<file path="src/rtl/estagio_id_desvio.sv">
// IF/ID pipeline register with ID-stage hazard detection and branch/jump resolution.
// Drives stall, redirect select and redirect target back to the fetch stage.
module estagio_id_desvio #(
    parameter logic [31:0] NOP        = 32'h0000_0000,
    parameter int          CONT_WIDTH = 16
) (
    input  logic                  clock,
    input  logic                  reset,
    input  logic [31:0]           contador,
    input  logic [31:0]           instrucao,
    input  logic [31:0]           rs_data,
    input  logic [31:0]           rt_data,
    input  logic                  idex_mem_read,
    input  logic                  idex_reg_write,
    input  logic [4:0]            idex_dest,
    input  logic                  exmem_mem_read,
    input  logic [4:0]            exmem_dest,
    output logic                  hazard,
    output logic [1:0]            sel_pc,
    output logic [31:0]           pc_desvio,
    output logic                  bolha,
    output logic [31:0]           ifid_instrucao,
    output logic [31:0]           ifid_contador,
    output logic                  ifid_valido,
    output logic [CONT_WIDTH-1:0] cont_stall,
    output logic [CONT_WIDTH-1:0] cont_flush
);

    localparam logic [5:0] OP_R   = 6'b000000;
    localparam logic [5:0] OP_J   = 6'b000010;
    localparam logic [5:0] OP_JAL = 6'b000011;
    localparam logic [5:0] OP_BEQ = 6'b000100;
    localparam logic [5:0] OP_BNE = 6'b000101;
    localparam logic [5:0] OP_SW  = 6'b101011;
    localparam logic [5:0] FN_JR  = 6'b001000;

    function automatic logic [CONT_WIDTH-1:0] sat_inc(input logic [CONT_WIDTH-1:0] v);
        if (&v) return v;
        return v + 1'b1;
    endfunction

    // dependence on a source register from an EX writer or a MEM load
    function automatic logic dep_ramo(input logic [4:0] r,
                                      input logic       ex_wr,
                                      input logic [4:0] ex_d,
                                      input logic       mem_ld,
                                      input logic [4:0] mem_d);
        return (ex_wr  && ex_d  != 5'd0 && ex_d  == r) ||
               (mem_ld && mem_d != 5'd0 && mem_d == r);
    endfunction

    logic [5:0]         op;
    logic [5:0]         funct;
    logic [4:0]         rs;
    logic [4:0]         rt;
    logic signed [31:0] desloc;
    logic               is_beq, is_bne, is_br, is_jr, is_jmp, uses_rt;
    logic               load_use, ramo_dep, iguais;

    assign op     = ifid_instrucao[31:26];
    assign rs     = ifid_instrucao[25:21];
    assign rt     = ifid_instrucao[20:16];
    assign funct  = ifid_instrucao[5:0];
    assign desloc = 32'(signed'(ifid_instrucao[15:0])) <<< 2;

    assign is_beq  = (op == OP_BEQ);
    assign is_bne  = (op == OP_BNE);
    assign is_br   = is_beq | is_bne;
    assign is_jr   = (op == OP_R) && (funct == FN_JR);
    assign is_jmp  = (op == OP_J) || (op == OP_JAL);
    assign uses_rt = ((op == OP_R) && !is_jr) || is_br || (op == OP_SW);
    assign iguais  = (rs_data == rt_data);

    assign load_use = idex_mem_read && (idex_dest != 5'd0) &&
                      ((idex_dest == rs) || (uses_rt && idex_dest == rt));

    assign ramo_dep = (is_br || is_jr) &&
                      (dep_ramo(rs, idex_reg_write, idex_dest, exmem_mem_read, exmem_dest) ||
                       (is_br && dep_ramo(rt, idex_reg_write, idex_dest, exmem_mem_read, exmem_dest)));

    // ID stage: stall takes priority over any redirect
    always_comb begin
        hazard    = 1'b0;
        sel_pc    = 2'b00;
        pc_desvio = 32'd0;
        if (ifid_valido) begin
            hazard = load_use || ramo_dep;
            if (!hazard) begin
                if ((is_beq && iguais) || (is_bne && !iguais)) begin
                    sel_pc    = 2'b01;
                    pc_desvio = ifid_contador + 32'(desloc);
                end else if (is_jmp) begin
                    sel_pc    = 2'b10;
                    pc_desvio = {ifid_contador[31:28], ifid_instrucao[25:0], 2'b00};
                end else if (is_jr) begin
                    sel_pc    = 2'b11;
                    pc_desvio = rs_data;
                end
            end
        end
    end

    assign bolha = hazard;

    // IF/ID boundary: hold on stall, flush on redirect, otherwise advance
    always_ff @(posedge clock or negedge reset) begin
        if (!reset) begin
            ifid_instrucao <= NOP;
            ifid_contador  <= 32'd0;
            ifid_valido    <= 1'b0;
            cont_stall     <= '0;
            cont_flush     <= '0;
        end else if (hazard) begin
            cont_stall <= sat_inc(cont_stall);
        end else if (sel_pc != 2'b00) begin
            ifid_instrucao <= NOP;
            ifid_contador  <= 32'd0;
            ifid_valido    <= 1'b0;
            cont_flush     <= sat_inc(cont_flush);
        end else begin
            ifid_instrucao <= instrucao;
            ifid_contador  <= contador;
            ifid_valido    <= 1'b1;
        end
    end

endmodule
</file>
<file path="config.mk">
export PLATFORM = asap7
export DESIGN_NAME = estagio_id_desvio
export DESIGN_NICKNAME = d
export VERILOG_FILES = /design/src/rtl/estagio_id_desvio.sv
export SDC_FILE = /design/constraint.sdc
export NUM_CORES = 1
export LEC_CHECK = 0
export BUFFER_PORTS_ARGS = -buffer_cell BUFx4_ASAP7_75t_R
export CAP_MARGIN = 20
export CORE_UTILIZATION = 50
export CORNER = WC
export CTS_BUF_LIST = BUFx2_ASAP7_75t_R BUFx4_ASAP7_75t_R BUFx8_ASAP7_75t_R
export CTS_CLUSTER_DIAMETER = 20
export DETAILED_ROUTE_END_ITERATION = 12
export PLACE_DENSITY = 0.74
export SLEW_MARGIN = 20
export SYNTH_ARGS = -nofsm -noshare
export SYNTH_HDL_FRONTEND = slang
export SYNTH_SLANG_ARGS = --single-unit
</file>
<file path="constraint.sdc">
# times in ps, capacitances in fF
create_clock -name clock -period 760 [get_ports clock]
set_clock_uncertainty 10 [all_clocks]
set_input_delay 114 -clock clock [delete_from_list [all_inputs] [get_ports clock]]
set_output_delay 114 -clock clock [all_outputs]
set_load 5 [all_outputs]
</file>
==> metrics.md, run 1 <==
| Metric | Value |
|---|---|
| Worst-margin pin slew | around 240 ps |
| Final WL | approximately 3500 um |
| Final hold vios | 0 |
| Final Cycle Share | 108.3% |
| M4 WL | between 300 and 400 um |
| Final setup vio count | 21 |
| Ys Warns | 1 |
| Reg2Reg Depth | 8 |
| Drt drc | 0 |
| Global-route wire length before repair | 5139 um |
| GPL Wtd Cong | ~0.6 |
| RSZ-0062 raised after global routing | yes |
| Row cnt | 57 |
| Die Height | 17.60 um |
| Reg2reg start | cont_stall[1] |
| Startpoint types | flop |
| Crit path setup slack, layout | -63.01 ps |
| Die width | 17.60 um |
| Hold Crit Class | input pin to async pin |
| CTS sink count | between 90 and 100 |
| Power, Total | approximately 510 uW |
| Top FF cell, synth | DFFASRHQNx1 |
| DR iter-0 viols | 280 |
| Area grow syn2layout | 34.88% |
| Antenna diodes | 0 |
| DR vias | between 10000 and 15000 |
| M3 WL post-DR | 1630 um |
| Critical Path AT | ~700 ps |
| Post-CTS Hold Buffers | 0 |
| DP Wirelength | between 2000 and 3000 um |
| Avg Inst Size Synth | approximately 0.14 um^2 |
| Reg-to-Reg End | cont_stall[4] |
| Synth unique cells | 43 |
| Cells after synthesis | approximately 870 |
| ANT nets after route | 0 |
| Setup slack, reg-to-reg | between 70 and 80 ps |
| Max_cap viols | 0 |
| CTS max path bufs | 2 |
| Largest net degree at the start of global routing | 53 |
| H-tree depth | 3 |
| Ratio of cells with drive above 1 in the final layout | between 50 and 60% |
| CP Max Fanout | 3 |
| GRT Resource Usage Total | around an eighth |
| Num CTS Buffers | 9 |
| Fillers | about 1300 |
| CTS tree | built |
| Vias per cell | 7.414 |
| Avg WL per Cell | around 2.5 um |
| Remaining global-route overflow | 0 |
| Worst vdd ir | 2395 uV |
| Most common cell after layout, fill and taps aside | BUFx4 |
| Slew margin rel. | 25.88% |
| Register area share after synthesis | 30.20% |
| Ys async rst share | 100.0% |
| Nets | around 1400 |
| Outcome | finished with violations |
| Io pins | 276 |
| Clock-pin slew on the worst setup and hold paths | 49 ps |
| Failing checks | setup timing |
| Commonest non-fill, non-tap cells in the layout | BUFx4 (266), INVx1 (112), DFFASRHQNx1 (97), TIEHIx1 (97), XNOR2x2 (74) |
| 1st-pass router iterations | 4 |
| Clock Latency Late Sink | 101 ps |
| Worst EP required | between 600 and 700 ps |
| Initial core utilization | 50.87% |
| Core ar. | about 240 um^2 |
| Setup_tns | -552.8 ps |
| Number of global-route vias before repair | around 9600 |
| Type of the worst setup path | flop to primary output |
| Clock root cell | BUFx4 |
| Die area | between 300 and 400 um^2 |
| Fmax | about 1200 MHz |
| Hold_ws | 18.79 ps |
| Final min period | slightly above 800 ps |
| Leakage | about 2 uW |
| Post-Syn Area | between 100 and 150 um^2 |
| Yosys reg bits | 97 |
| M2 Wirelength | around 1200 um |
| Cell area power density | between 3000 and 4000 nW/um^2 |
| Slew Limit Fails | 0 |
| IO Port Bufs | 275 |
| Crit end category | primary output |
[sequential cells by signal, indices dropped and copies added (netlist names)]
register	flops
cont_flush	16
ifid_contador	32
ifid_valido	1
cont_stall	16
ifid_instrucao	32
[power by group]
| group | leakage [uW] | switching (uW) | internal (uW) |
|---|---|---|---|
| Combinational | 1.67 | 136 | 144 |
| Sequential | 0.252 | 25.8 | 132 |
| Clock | 0.0256 | 45.4 | 21.3 |
| Total | 1.95 | 207 | 298 |
[worst max-delay path, cell delays in order, from the launching register on]
cell,delay [ps]
DFFASRHQNx1,108
INVx2,30
FAx1,38
MAJx2,53
OAI21x1,25
AO221x1,64
AO21x1,48
AO221x1,44
XNOR2x2,61
AO222x2,66
AND2x4,31
BUFx6f,29
[repair_timing]
item,CTS,global route
resized for setup,59,18
endpoints found under the setup margin,32,33
setup buffers,37,17
pin swaps,56,36
cloned,1,1
[cells in the mapped netlist, types with 18 or more instances]
cell type	n	share of area [%]
AND2x2	44	3.2
AND3x1	26	1.9
AND4x1	38	3.2
AO21x1	20	1.4
AO222x2	21	3.0
AO22x2	60	7.2
BUFx2	48	2.9
DFFASRHQNx1	97	30
INVx1	116	4.2
NAND2x1	29	2.1
OA21x2	25	2.1
OR2x2	23	1.7
OR3x1	19	1.4
XNOR2x1	18	2.6
XNOR2x2	74	9.7
XOR2x2	57	7.5
[metrics by stage]
step | util [%] | cells | area [um^2] | setup WS, ps
floorplan | - | 962 | 126.0 | 29.35
global placement | 65.16 | 1335 | 156.0 | 5.991
global route | 68.62 | 1405 | 164.2 | -80.37
detailed placement | 65.16 | 1335 | 156.0 | 0.2947
CTS | 67.85 | 1388 | 162.4 | -65.42
finish | 68.62 | 1405 | 164.2 | -63.01
[how the worst max path moves through the flow]
stage / to / cells after the start / from / slack (ps)
finish: pc_desvio[24] / 11 / ifid_contador[3] / -63
global route: pc_desvio[24] / 11 / ifid_contador[3] / -80
CTS: pc_desvio[24] / 11 / ifid_contador[2] / -65
detailed placement: pc_desvio[2] / 11 / rs_data[24] / 0.3
global placement: pc_desvio[2] / 11 / rs_data[24] / 6
floorplan: pc_desvio[20] / 10 / ifid_instrucao[1] / 29
[layer usage]
| layer | global-route usage [%] | part of all wire, % | up-vias |
|---|---|---|---|
| M1 | - | - | 3773 |
| M2 | 30.13 | 34 | 5682 |
| M3 | 25.76 | 47 | 751 |
| M4 | 3.656 | 11 | 211 |
| M5 | 6.111 | 7.8 | 0 |
| M6 | 0 | 0 | 0 |
| M7 | 0 | 0 | - |
[cell type report]
| cell class | instances | area (um^2) | area share, % |
|---|---|---|---|
| tie cells | 97 | 4.243 | 2.583 |
| clock inverters | 6 | 1.064 | 0.6481 |
| inverters | 116 | 5.132 | 3.125 |
| multi-input cells | 594 | 75.47 | 45.95 |
| repair buffers | 372 | 37.31 | 22.72 |
| flip-flops and latches | 97 | 36.77 | 22.39 |
| clock buffers | 9 | 0.9185 | 0.5593 |
| well taps | 114 | 3.324 | 2.024 |
[cell families after synthesis]
group | share of synthesized area [%]
buffers and inverters | 8.191
adder cells (fa/ha/maj) | 0.8143
other | 0.03592
flip-flops | 30.20
XOR/XNOR | 19.84
AND/OR/NAND/NOR | 17.59
AO/OA/AOI/OAI | 23.33
Power figures use the tool's default switching activity.
==> inputs of run 2 (changes only) <==
clock period = 810 ps   (was 760 ps; I/O delays follow)
==> metrics.md, run 2 (synthesized netlist as in run 1, its figures left out) <==
| Metric | Value |
|---|---|
| Type of the worst setup path | flop to primary output |
| M3 WL post-DR | 1583 um (-2.9%) |
| DR vias | 10300 (-1.1%) |
| Failing checks | setup timing |
| IO Port Bufs | 275 (unchanged) |
| Die area | 309.9 um^2 (unchanged) |
| GPL Wtd Cong | 0.6111 (about the same) |
| Final core utilization | 67.64% (-0.97 points) |
| Crit end category | primary output |
| Nets | 1411 (-1.4%) |
| Worst-margin pin slew | 193.4 ps (-43.84 ps) |
| Final WL | 3435 um (-1.5%) |
| CTS max path bufs | 2 (unchanged) |
| Final hold vios | 0 (unchanged) |
| Setup_tns | -21.30 ps (+531.5 ps) |
| Gate power share | 55.3% (-0.3 points) |
| Antenna diodes | 0 (unchanged) |
| Remaining global-route overflow | 0 (unchanged) |
| Outcome | finished with violations |
| Hold_ws | 32.00 ps (+13.21 ps) |
| Post-CTS Hold Buffers | 0 (unchanged) |
| P_sw | 193.0 uW (-6.9%) |
| CTS tree | built |
| M4 WL | 422 um (+7.9%) |
| Leakage | 1.885 uW (-3.1%) |
| Num CTS Buffers | 9 (unchanged) |
| Worst EP required | 679 ps (+42 ps) |
| Clock Latency Late Sink | 102 ps (about the same) |
| CP Max Fanout | 4 (+1) |
| Post-route cell area | 161.9 um^2 (-1.4%) |
| DR iter-0 viols | 236 (-16%) |
| H-tree depth | 3 (unchanged) |
| Internal power | 277.4 uW (-7.0%) |
| Worst vdd ir | 1844 uV (-23%) |
| Die Height | 17.60 um (unchanged) |
| Ratio of cells with drive above 1 in the final layout | 55.63% (-0.92 points) |
| Register Area | 36.77 um^2 (unchanged) |
| Clock-pin slew on the worst setup and hold paths | 48 ps (about the same) |
| Core ar. | 239.3 um^2 (unchanged) |
| Area grow syn2layout | 32.97% |
| GRT Resource Usage Total | 13.10% (-0.22 points) |
| 1st-pass router iterations | 4 (unchanged) |
| Row cnt | 57 (unchanged) |
| Io pins | 276 (unchanged) |
| Final setup vio count | 4 (-81%) |
| Max_cap viols | 0 (unchanged) |
| DP Area | 154.8 um^2 (-0.75%) |
| Crit path setup slack, layout | -9.183 ps (+53.83 ps) |
| Commonest non-fill, non-tap cells in the layout | BUFx4 (273), INVx1 (114), DFFASRHQNx1 (97), TIEHIx1 (97), XNOR2x2 (74) |
| Startpoint types | flop |
| Final Cycle Share | 101.1% |
| Final min period | 819.2 ps |
| Switch share | 40.86% (about the same) |
| Clock group share of total power | 13.2% (about the same) |
| Hold Crit Class | input pin to async pin |
| Fmax | roughly 1200 MHz |
| Area of the multi-input gates | 75.25 um^2 (-0.29%) |
| Reg power frac | 31.5% (+0.3 points) |
| Slew margin rel. | 39.58% (+14 points) |
| Number of global-route vias before repair | 9196 (-4.2%) |
| Most common cell after layout, fill and taps aside | BUFx4 |
| Largest regs | ifid_contador: 32 flops, ifid_instrucao: 32 flops |
| Critical Path AT | 688 ps (-11 ps) |
| ANT nets after route | 0 (unchanged) |
| Slew Limit Fails | 0 (unchanged) |
| Vias per cell | 7.437 (+0.30%) |
| Clock root cell | BUFx4 |
| Initial core utilization | 50.87% (unchanged) |
| Cell area power density | 2917 nW/um^2 (-5.6%) |
| Die width | 17.60 um (unchanged) |
| RSZ-0062 raised after global routing | yes |
| Global-route wire length before repair | 5019 um (-2.3%) |
| Drt drc | 0 (unchanged) |
| Avg WL per Cell | 2.480 um (about the same) |
| CTS sink count | 97 (unchanged) |
| Fillers | 1288 (-2.4%) |
| DP Wirelength | 2743 um (-1.3%) |
| M2 Wirelength | 1158 um (-2.9%) |
| Largest net degree at the start of global routing | 51 (-3.8%) |
## run 2: final cells by class
cell class	instances	area share [%]
inverter	116	3.152
multi-input combinational	594	46.48
clock buffer	9	0.5674
sequential	97	22.71
tap	114	2.053
clock inverter	6	0.6574
tie	97	2.621
timing repair buffer	352	21.76
## run 2: stage by stage
step / worst slack [ps] / total power (uW) / instances
finish: -9.183 / 472.2 / 1385
global route: -25.35 / 487.2 / 1385
CTS: -15.67 / 468.9 / 1368
detailed placement: 18.30 / 401.8 / 1317
global placement: 19.59 / 400.1 / 1315
floorplan: 71.85 / 327.5 / 962
## run 2: final timing paths
path / to / slack (ps) / cells past startpoint / from
worst max register to register: ifid_contador[15] / 119 / 11 / ifid_instrucao[1]
worst min register to register: cont_stall[15] / 77 / 1 / cont_stall[14]
min in group clock: ifid_contador[24] / 42 / 2 / contador[24]
max in group asynchronous: cont_stall[1] / 566 / 2 / reset
worst max-delay path: pc_desvio[16] / -9 / 9 / ifid_contador[10]
worst min-delay path: ifid_instrucao[14] / 32 / 1 / reset
## run 2: worst max-delay path: stages, from the launching register on
cell	delay, ps
DFFASRHQNx1	127
XOR2x2	78
AND4x1	68
AND2x2	40
AO21x1	38
BUFx2	35
XNOR2x2	54
AO222x2	64
AND2x2	33
BUFx4	47
## run 2: power by group through the flow
stage,logic (uW),registers [uW],clock network (uW)
2_1_floorplan,180,147,0
3_3_place_gp,246,154,0
3_5_place_dp,247,154,0
4_1_cts,257,149,63.1
5_1_grt,270,151,66.4
6_report,261,149,62.4
## run 2: what timing repair did
| item | 4_1_cts | 5_1_grt |
|---|---|---|
| pin swaps | 16 | 25 |
| setup buffers | 36 | 17 |
| setup endpoints to repair | 16 | 31 |
| gates resized for setup | 13 | 26 |
| gates cloned | 0 | 0 |
## run 2: routing by layer
metal  track usage [%]  up-vias  part of all wire (%)
M5               6.296        0                   7.9
M7                   0        -                     0
M6                   0        0                     0
M4               3.886      230                    12
M3               25.00      779                    46
M2               29.48     5560                    34
M1                   -     3731                     -
==> inputs of run 3 (changes only) <==
ABC_AREA = 1   (was not set)
PLACE_DENSITY = 0.72   (was 0.74)
==> metrics.md, run 3 <==
| Metric | Value |
|---|---|
| Number of global-route vias before repair | 10300 (+12%) |
| Gate power share | 57.8% (+2.5 points) |
| Max_cap viols | 0 (unchanged) |
| Initial core utilization | 50.72% (-0.15 points) |
| Register area share after synthesis | 25.71% (-4.5 points) |
| Outcome | finished clean |
| Worst vdd ir | 1037 uV (-44%) |
| Setup Slack @ Placement | 69.30 ps (+51.00 ps) |
| CTS tree | built |
| Critical Path AT | 644 ps (-44 ps) |
| Cells after synthesis | 1163 (+34%) |
| Row cnt | 62 (+8.8%) |
| 1st-pass router iterations | 4 (unchanged) |
| H-tree depth | 3 (unchanged) |
| Worst EP required | 679 ps (about the same) |
| Avg WL per Cell | 2.097 um (-15%) |
| Remaining global-route overflow | 0 (unchanged) |
| Crit end category | primary output |
| Synth area leaders | DFFASRHQNx1 (26%), OAI21x1 (11%), NAND2x1 (9.1%), XOR2x2 (7.1%), INVx1 (6.3%) |
| Largest regs | ifid_contador: 32 flops, ifid_instrucao: 32 flops |
| Reg-to-Reg End | ifid_instrucao[13] |
| Leakage | 2.055 uW (+9.0%) |
| Startpoint types | flop |
| Core ar. | 282.0 um^2 (+18%) |
| Slowest stage delay, CP | 116 ps (-11 ps) |
| Slowest-stage cell, CP | DFFASRHQNx1 |
| Setup slack, reg-to-reg | 154 ps (+34 ps) |
| IO Port Bufs | 275 (unchanged) |
| Clock root cell | BUFx4 |
| M4 usage | 5.017% (+1.1 points) |
| Reg power frac | 28.3% (-3.2 points) |
| CTS max path bufs | 2 (unchanged) |
| Final min period | 775.3 ps (-43.89 ps) |
| Switch share | 45.19% (+4.3 points) |
| Avg Inst Size Synth | 0.1230 um^2 (-13%) |
| Global-route wire length before repair | 5384 um (+7.3%) |
| Ratio of cells with drive above 1 in the final layout | 35.36% (-20 points) |
| GR Util M3 | 21.73% (-3.3 points) |
| M2 Use GR | 27.83% (-1.6 points) |
| Register Area | 36.77 um^2 (unchanged) |
| Synth top area share | 25.71% (-4.5 points) |
| DR vias | 10950 (+6.3%) |
| Setup_tns | 0 ps (+21.30 ps) |
| Ys Warns | 1 (unchanged) |
| Nets | 1672 (+18%) |
| Fillers | 1674 (+30%) |
| ANT nets after route | 0 (unchanged) |
| Post-Syn Area | 143.0 um^2 (+17%) |
| Clock group share of total power | 13.9% (+0.7 points) |
| Crit path setup slack, layout | 34.71 ps (+43.89 ps) |
| GRT Max-Usage Layer | M2 |
| DR iter-0 viols | 98 (-58%) |
| Most common cell in the netlist | INVx1 |
| RSZ-0062 raised after global routing | no |
| Crit-path cells | NOR2x1 -> FAx1 -> INVx1 -> NAND2x1 -> AOI21x1 -> NAND2x1 -> NAND2x1 -> AO21x1 -> XNOR2x2 -> NAND2x1 -> AOI21x1 -> BUFx4 |
| Top FF cell, synth | DFFASRHQNx1 |
| Finished Layout Cells | 1657 (+20%) |
| Synth cell count leaders | INVx1 (207), NAND2x1 (148), OAI21x1 (141) |
| Io pins | 276 (unchanged) |
| Power, Total | 475.0 uW (+0.59%) |
| Largest net degree at the start of global routing | 54 (+5.9%) |
| Num CTS Buffers | 9 (unchanged) |
| Drt drc | 0 (unchanged) |
| Final WL | 3474 um (+1.1%) |
| Synth unique cells | 39 (-9.3%) |
| Worst-margin pin slew | 234.6 ps (+41.27 ps) |
| P_sw | 214.6 uW (+11%) |
| GPL Wtd Cong | 0.5871 (-3.9%) |
| Most common cell after layout, fill and taps aside | BUFx4 |
| Die Height | 18.91 um (+7.4%) |
| Clock-pin slew on the worst setup and hold paths | 48 ps (about the same) |
| CTS sink count | 97 (unchanged) |
| GRT Resource Usage Total | 11.85% (-1.2 points) |
| Post-CTS Hold Buffers | 0 (unchanged) |
| Placed cells | 1635 (+24%) |
| Die width | 18.91 um (+7.4%) |
| Cell area power density | 2665 nW/um^2 (-8.6%) |
| Clock Latency Late Sink | 102 ps (about the same) |
| Area of the multi-input gates | 91.02 um^2 (+21%) |
| Cell taking the most area after synthesis | DFFASRHQNx1 |
| Area grow syn2layout | 24.63% |
| Hold Crit Class | input pin to async pin |
| CP dominant cell by count | NAND2x1 |
| Final setup vio count | 0 (-4) |
| Slew margin rel. | 26.68% (-13 points) |
| Yosys reg bits | 97 (unchanged) |
| Reg2reg start | ifid_instrucao[16] |
| Die area | 357.7 um^2 (+15%) |
| Fmax | 1290 MHz (+5.7%) |
| DP Wirelength | 2881 um (+5.0%) |
| Antenna diodes | 0 (unchanged) |
| CP Max Fanout | 4 (unchanged) |
| Slew Limit Fails | 0 (unchanged) |
| Reg2Reg Depth | 12 (+1) |
| Final Cycle Share | 95.71% (-5.4 points) |
| Type of the worst setup path | flop to primary output |
| Commonest non-fill, non-tap cells in the layout | BUFx4 (284), INVx1 (203), NAND2x1 (148) |
| Ys async rst share | 100.0% (unchanged) |
| Vias per cell | 6.608 (-11%) |
| Internal power | 258.3 uW (-6.9%) |
| Final hold vios | 0 (unchanged) |
[run 3: changes by cell type after synthesis, sizes merged, moves of 21 or more]
cell,delta
AND2,+21
AND4,-37
AO22,-60
AO222,-21
AOI21,+59
BUF,-22
INV,+114
NAND2,+125
NAND3,+26
NOR2,+73
OAI21,+131
OR2,-21
XNOR2,-43
[run 3: cell families after synthesis]
group                      synth area share [%]
xor gates and xnor gates                  12.86
other                                   0.03058
and+or+nand+nor                           25.22
DFF                                       25.71
buffers and inverters                     10.64
AOI/OAI and AO/OA                         24.67
adders and majority gates                0.8766
[run 3: layout make-up]
cell class	instances	share of cell area, %
multi-input combinational	799	51.06
sequential	97	20.63
timing repair buffer	294	16.86
inverter	230	5.954
tie	97	2.380
tap	124	2.028
clock buffer	11	0.6543
clock inverter	5	0.4335
[run 3: repair_timing]
item | in CTS | in global routing
cloned | 0 | 0
endpoints found under the setup margin | 6 | 19
pin swaps | 0 | 1
resized for setup | 0 | 6
setup buffers | 1 | 3
[run 3: worst max-delay path by stage]
stage	startpoint	to	slack [ps]	cells after the start
finish	ifid_instrucao[0]	pc_desvio[18]	35	12
global route	ifid_instrucao[0]	pc_desvio[18]	1	12
CTS	ifid_instrucao[1]	pc_desvio[18]	12	12
detailed placement	rs_data[17]	pc_desvio[23]	69	13
global placement	rs_data[17]	pc_desvio[23]	74	13
floorplan	ifid_instrucao[4]	hazard	150	14
[run 3: power groups by stage]
stage	Combinational (uW)	Sequential, uW	Clock [uW]
floorplan	207	134	0
global placement	272	137	0
detailed placement	274	137	0
CTS	275	134	67.9
global route	286	136	70.8
finish	274	134	66.3
[run 3: per-stage QoR]
stage | hold slack [ps] | utilization (%) | cell area [um^2]
5_1_grt | 30.65 | 63.21 | 178.3
2_1_floorplan | 67.86 | - | 147.2
3_3_place_gp | 70.15 | 62.22 | 175.5
3_5_place_dp | 71.78 | 62.22 | 175.5
4_1_cts | 33.90 | 62.96 | 177.6
6_report | 34.86 | 63.21 | 178.3
[run 3: critical path: cells and delay by family (launching register included)]
family          cells  cell delay [ps]
flops               1              116
xor+xnor            1               57
simple gates        5              156
fa+ha+maj           1               34
buf+inv             2               84
compound gates      3               92
[run 3: layer usage]
layer	wire length, um	vias up
M3	1537	704
M7	0	-
M6	0	0
M1	-	4210
M4	437	138
M2	1341	5897
M5	158	0
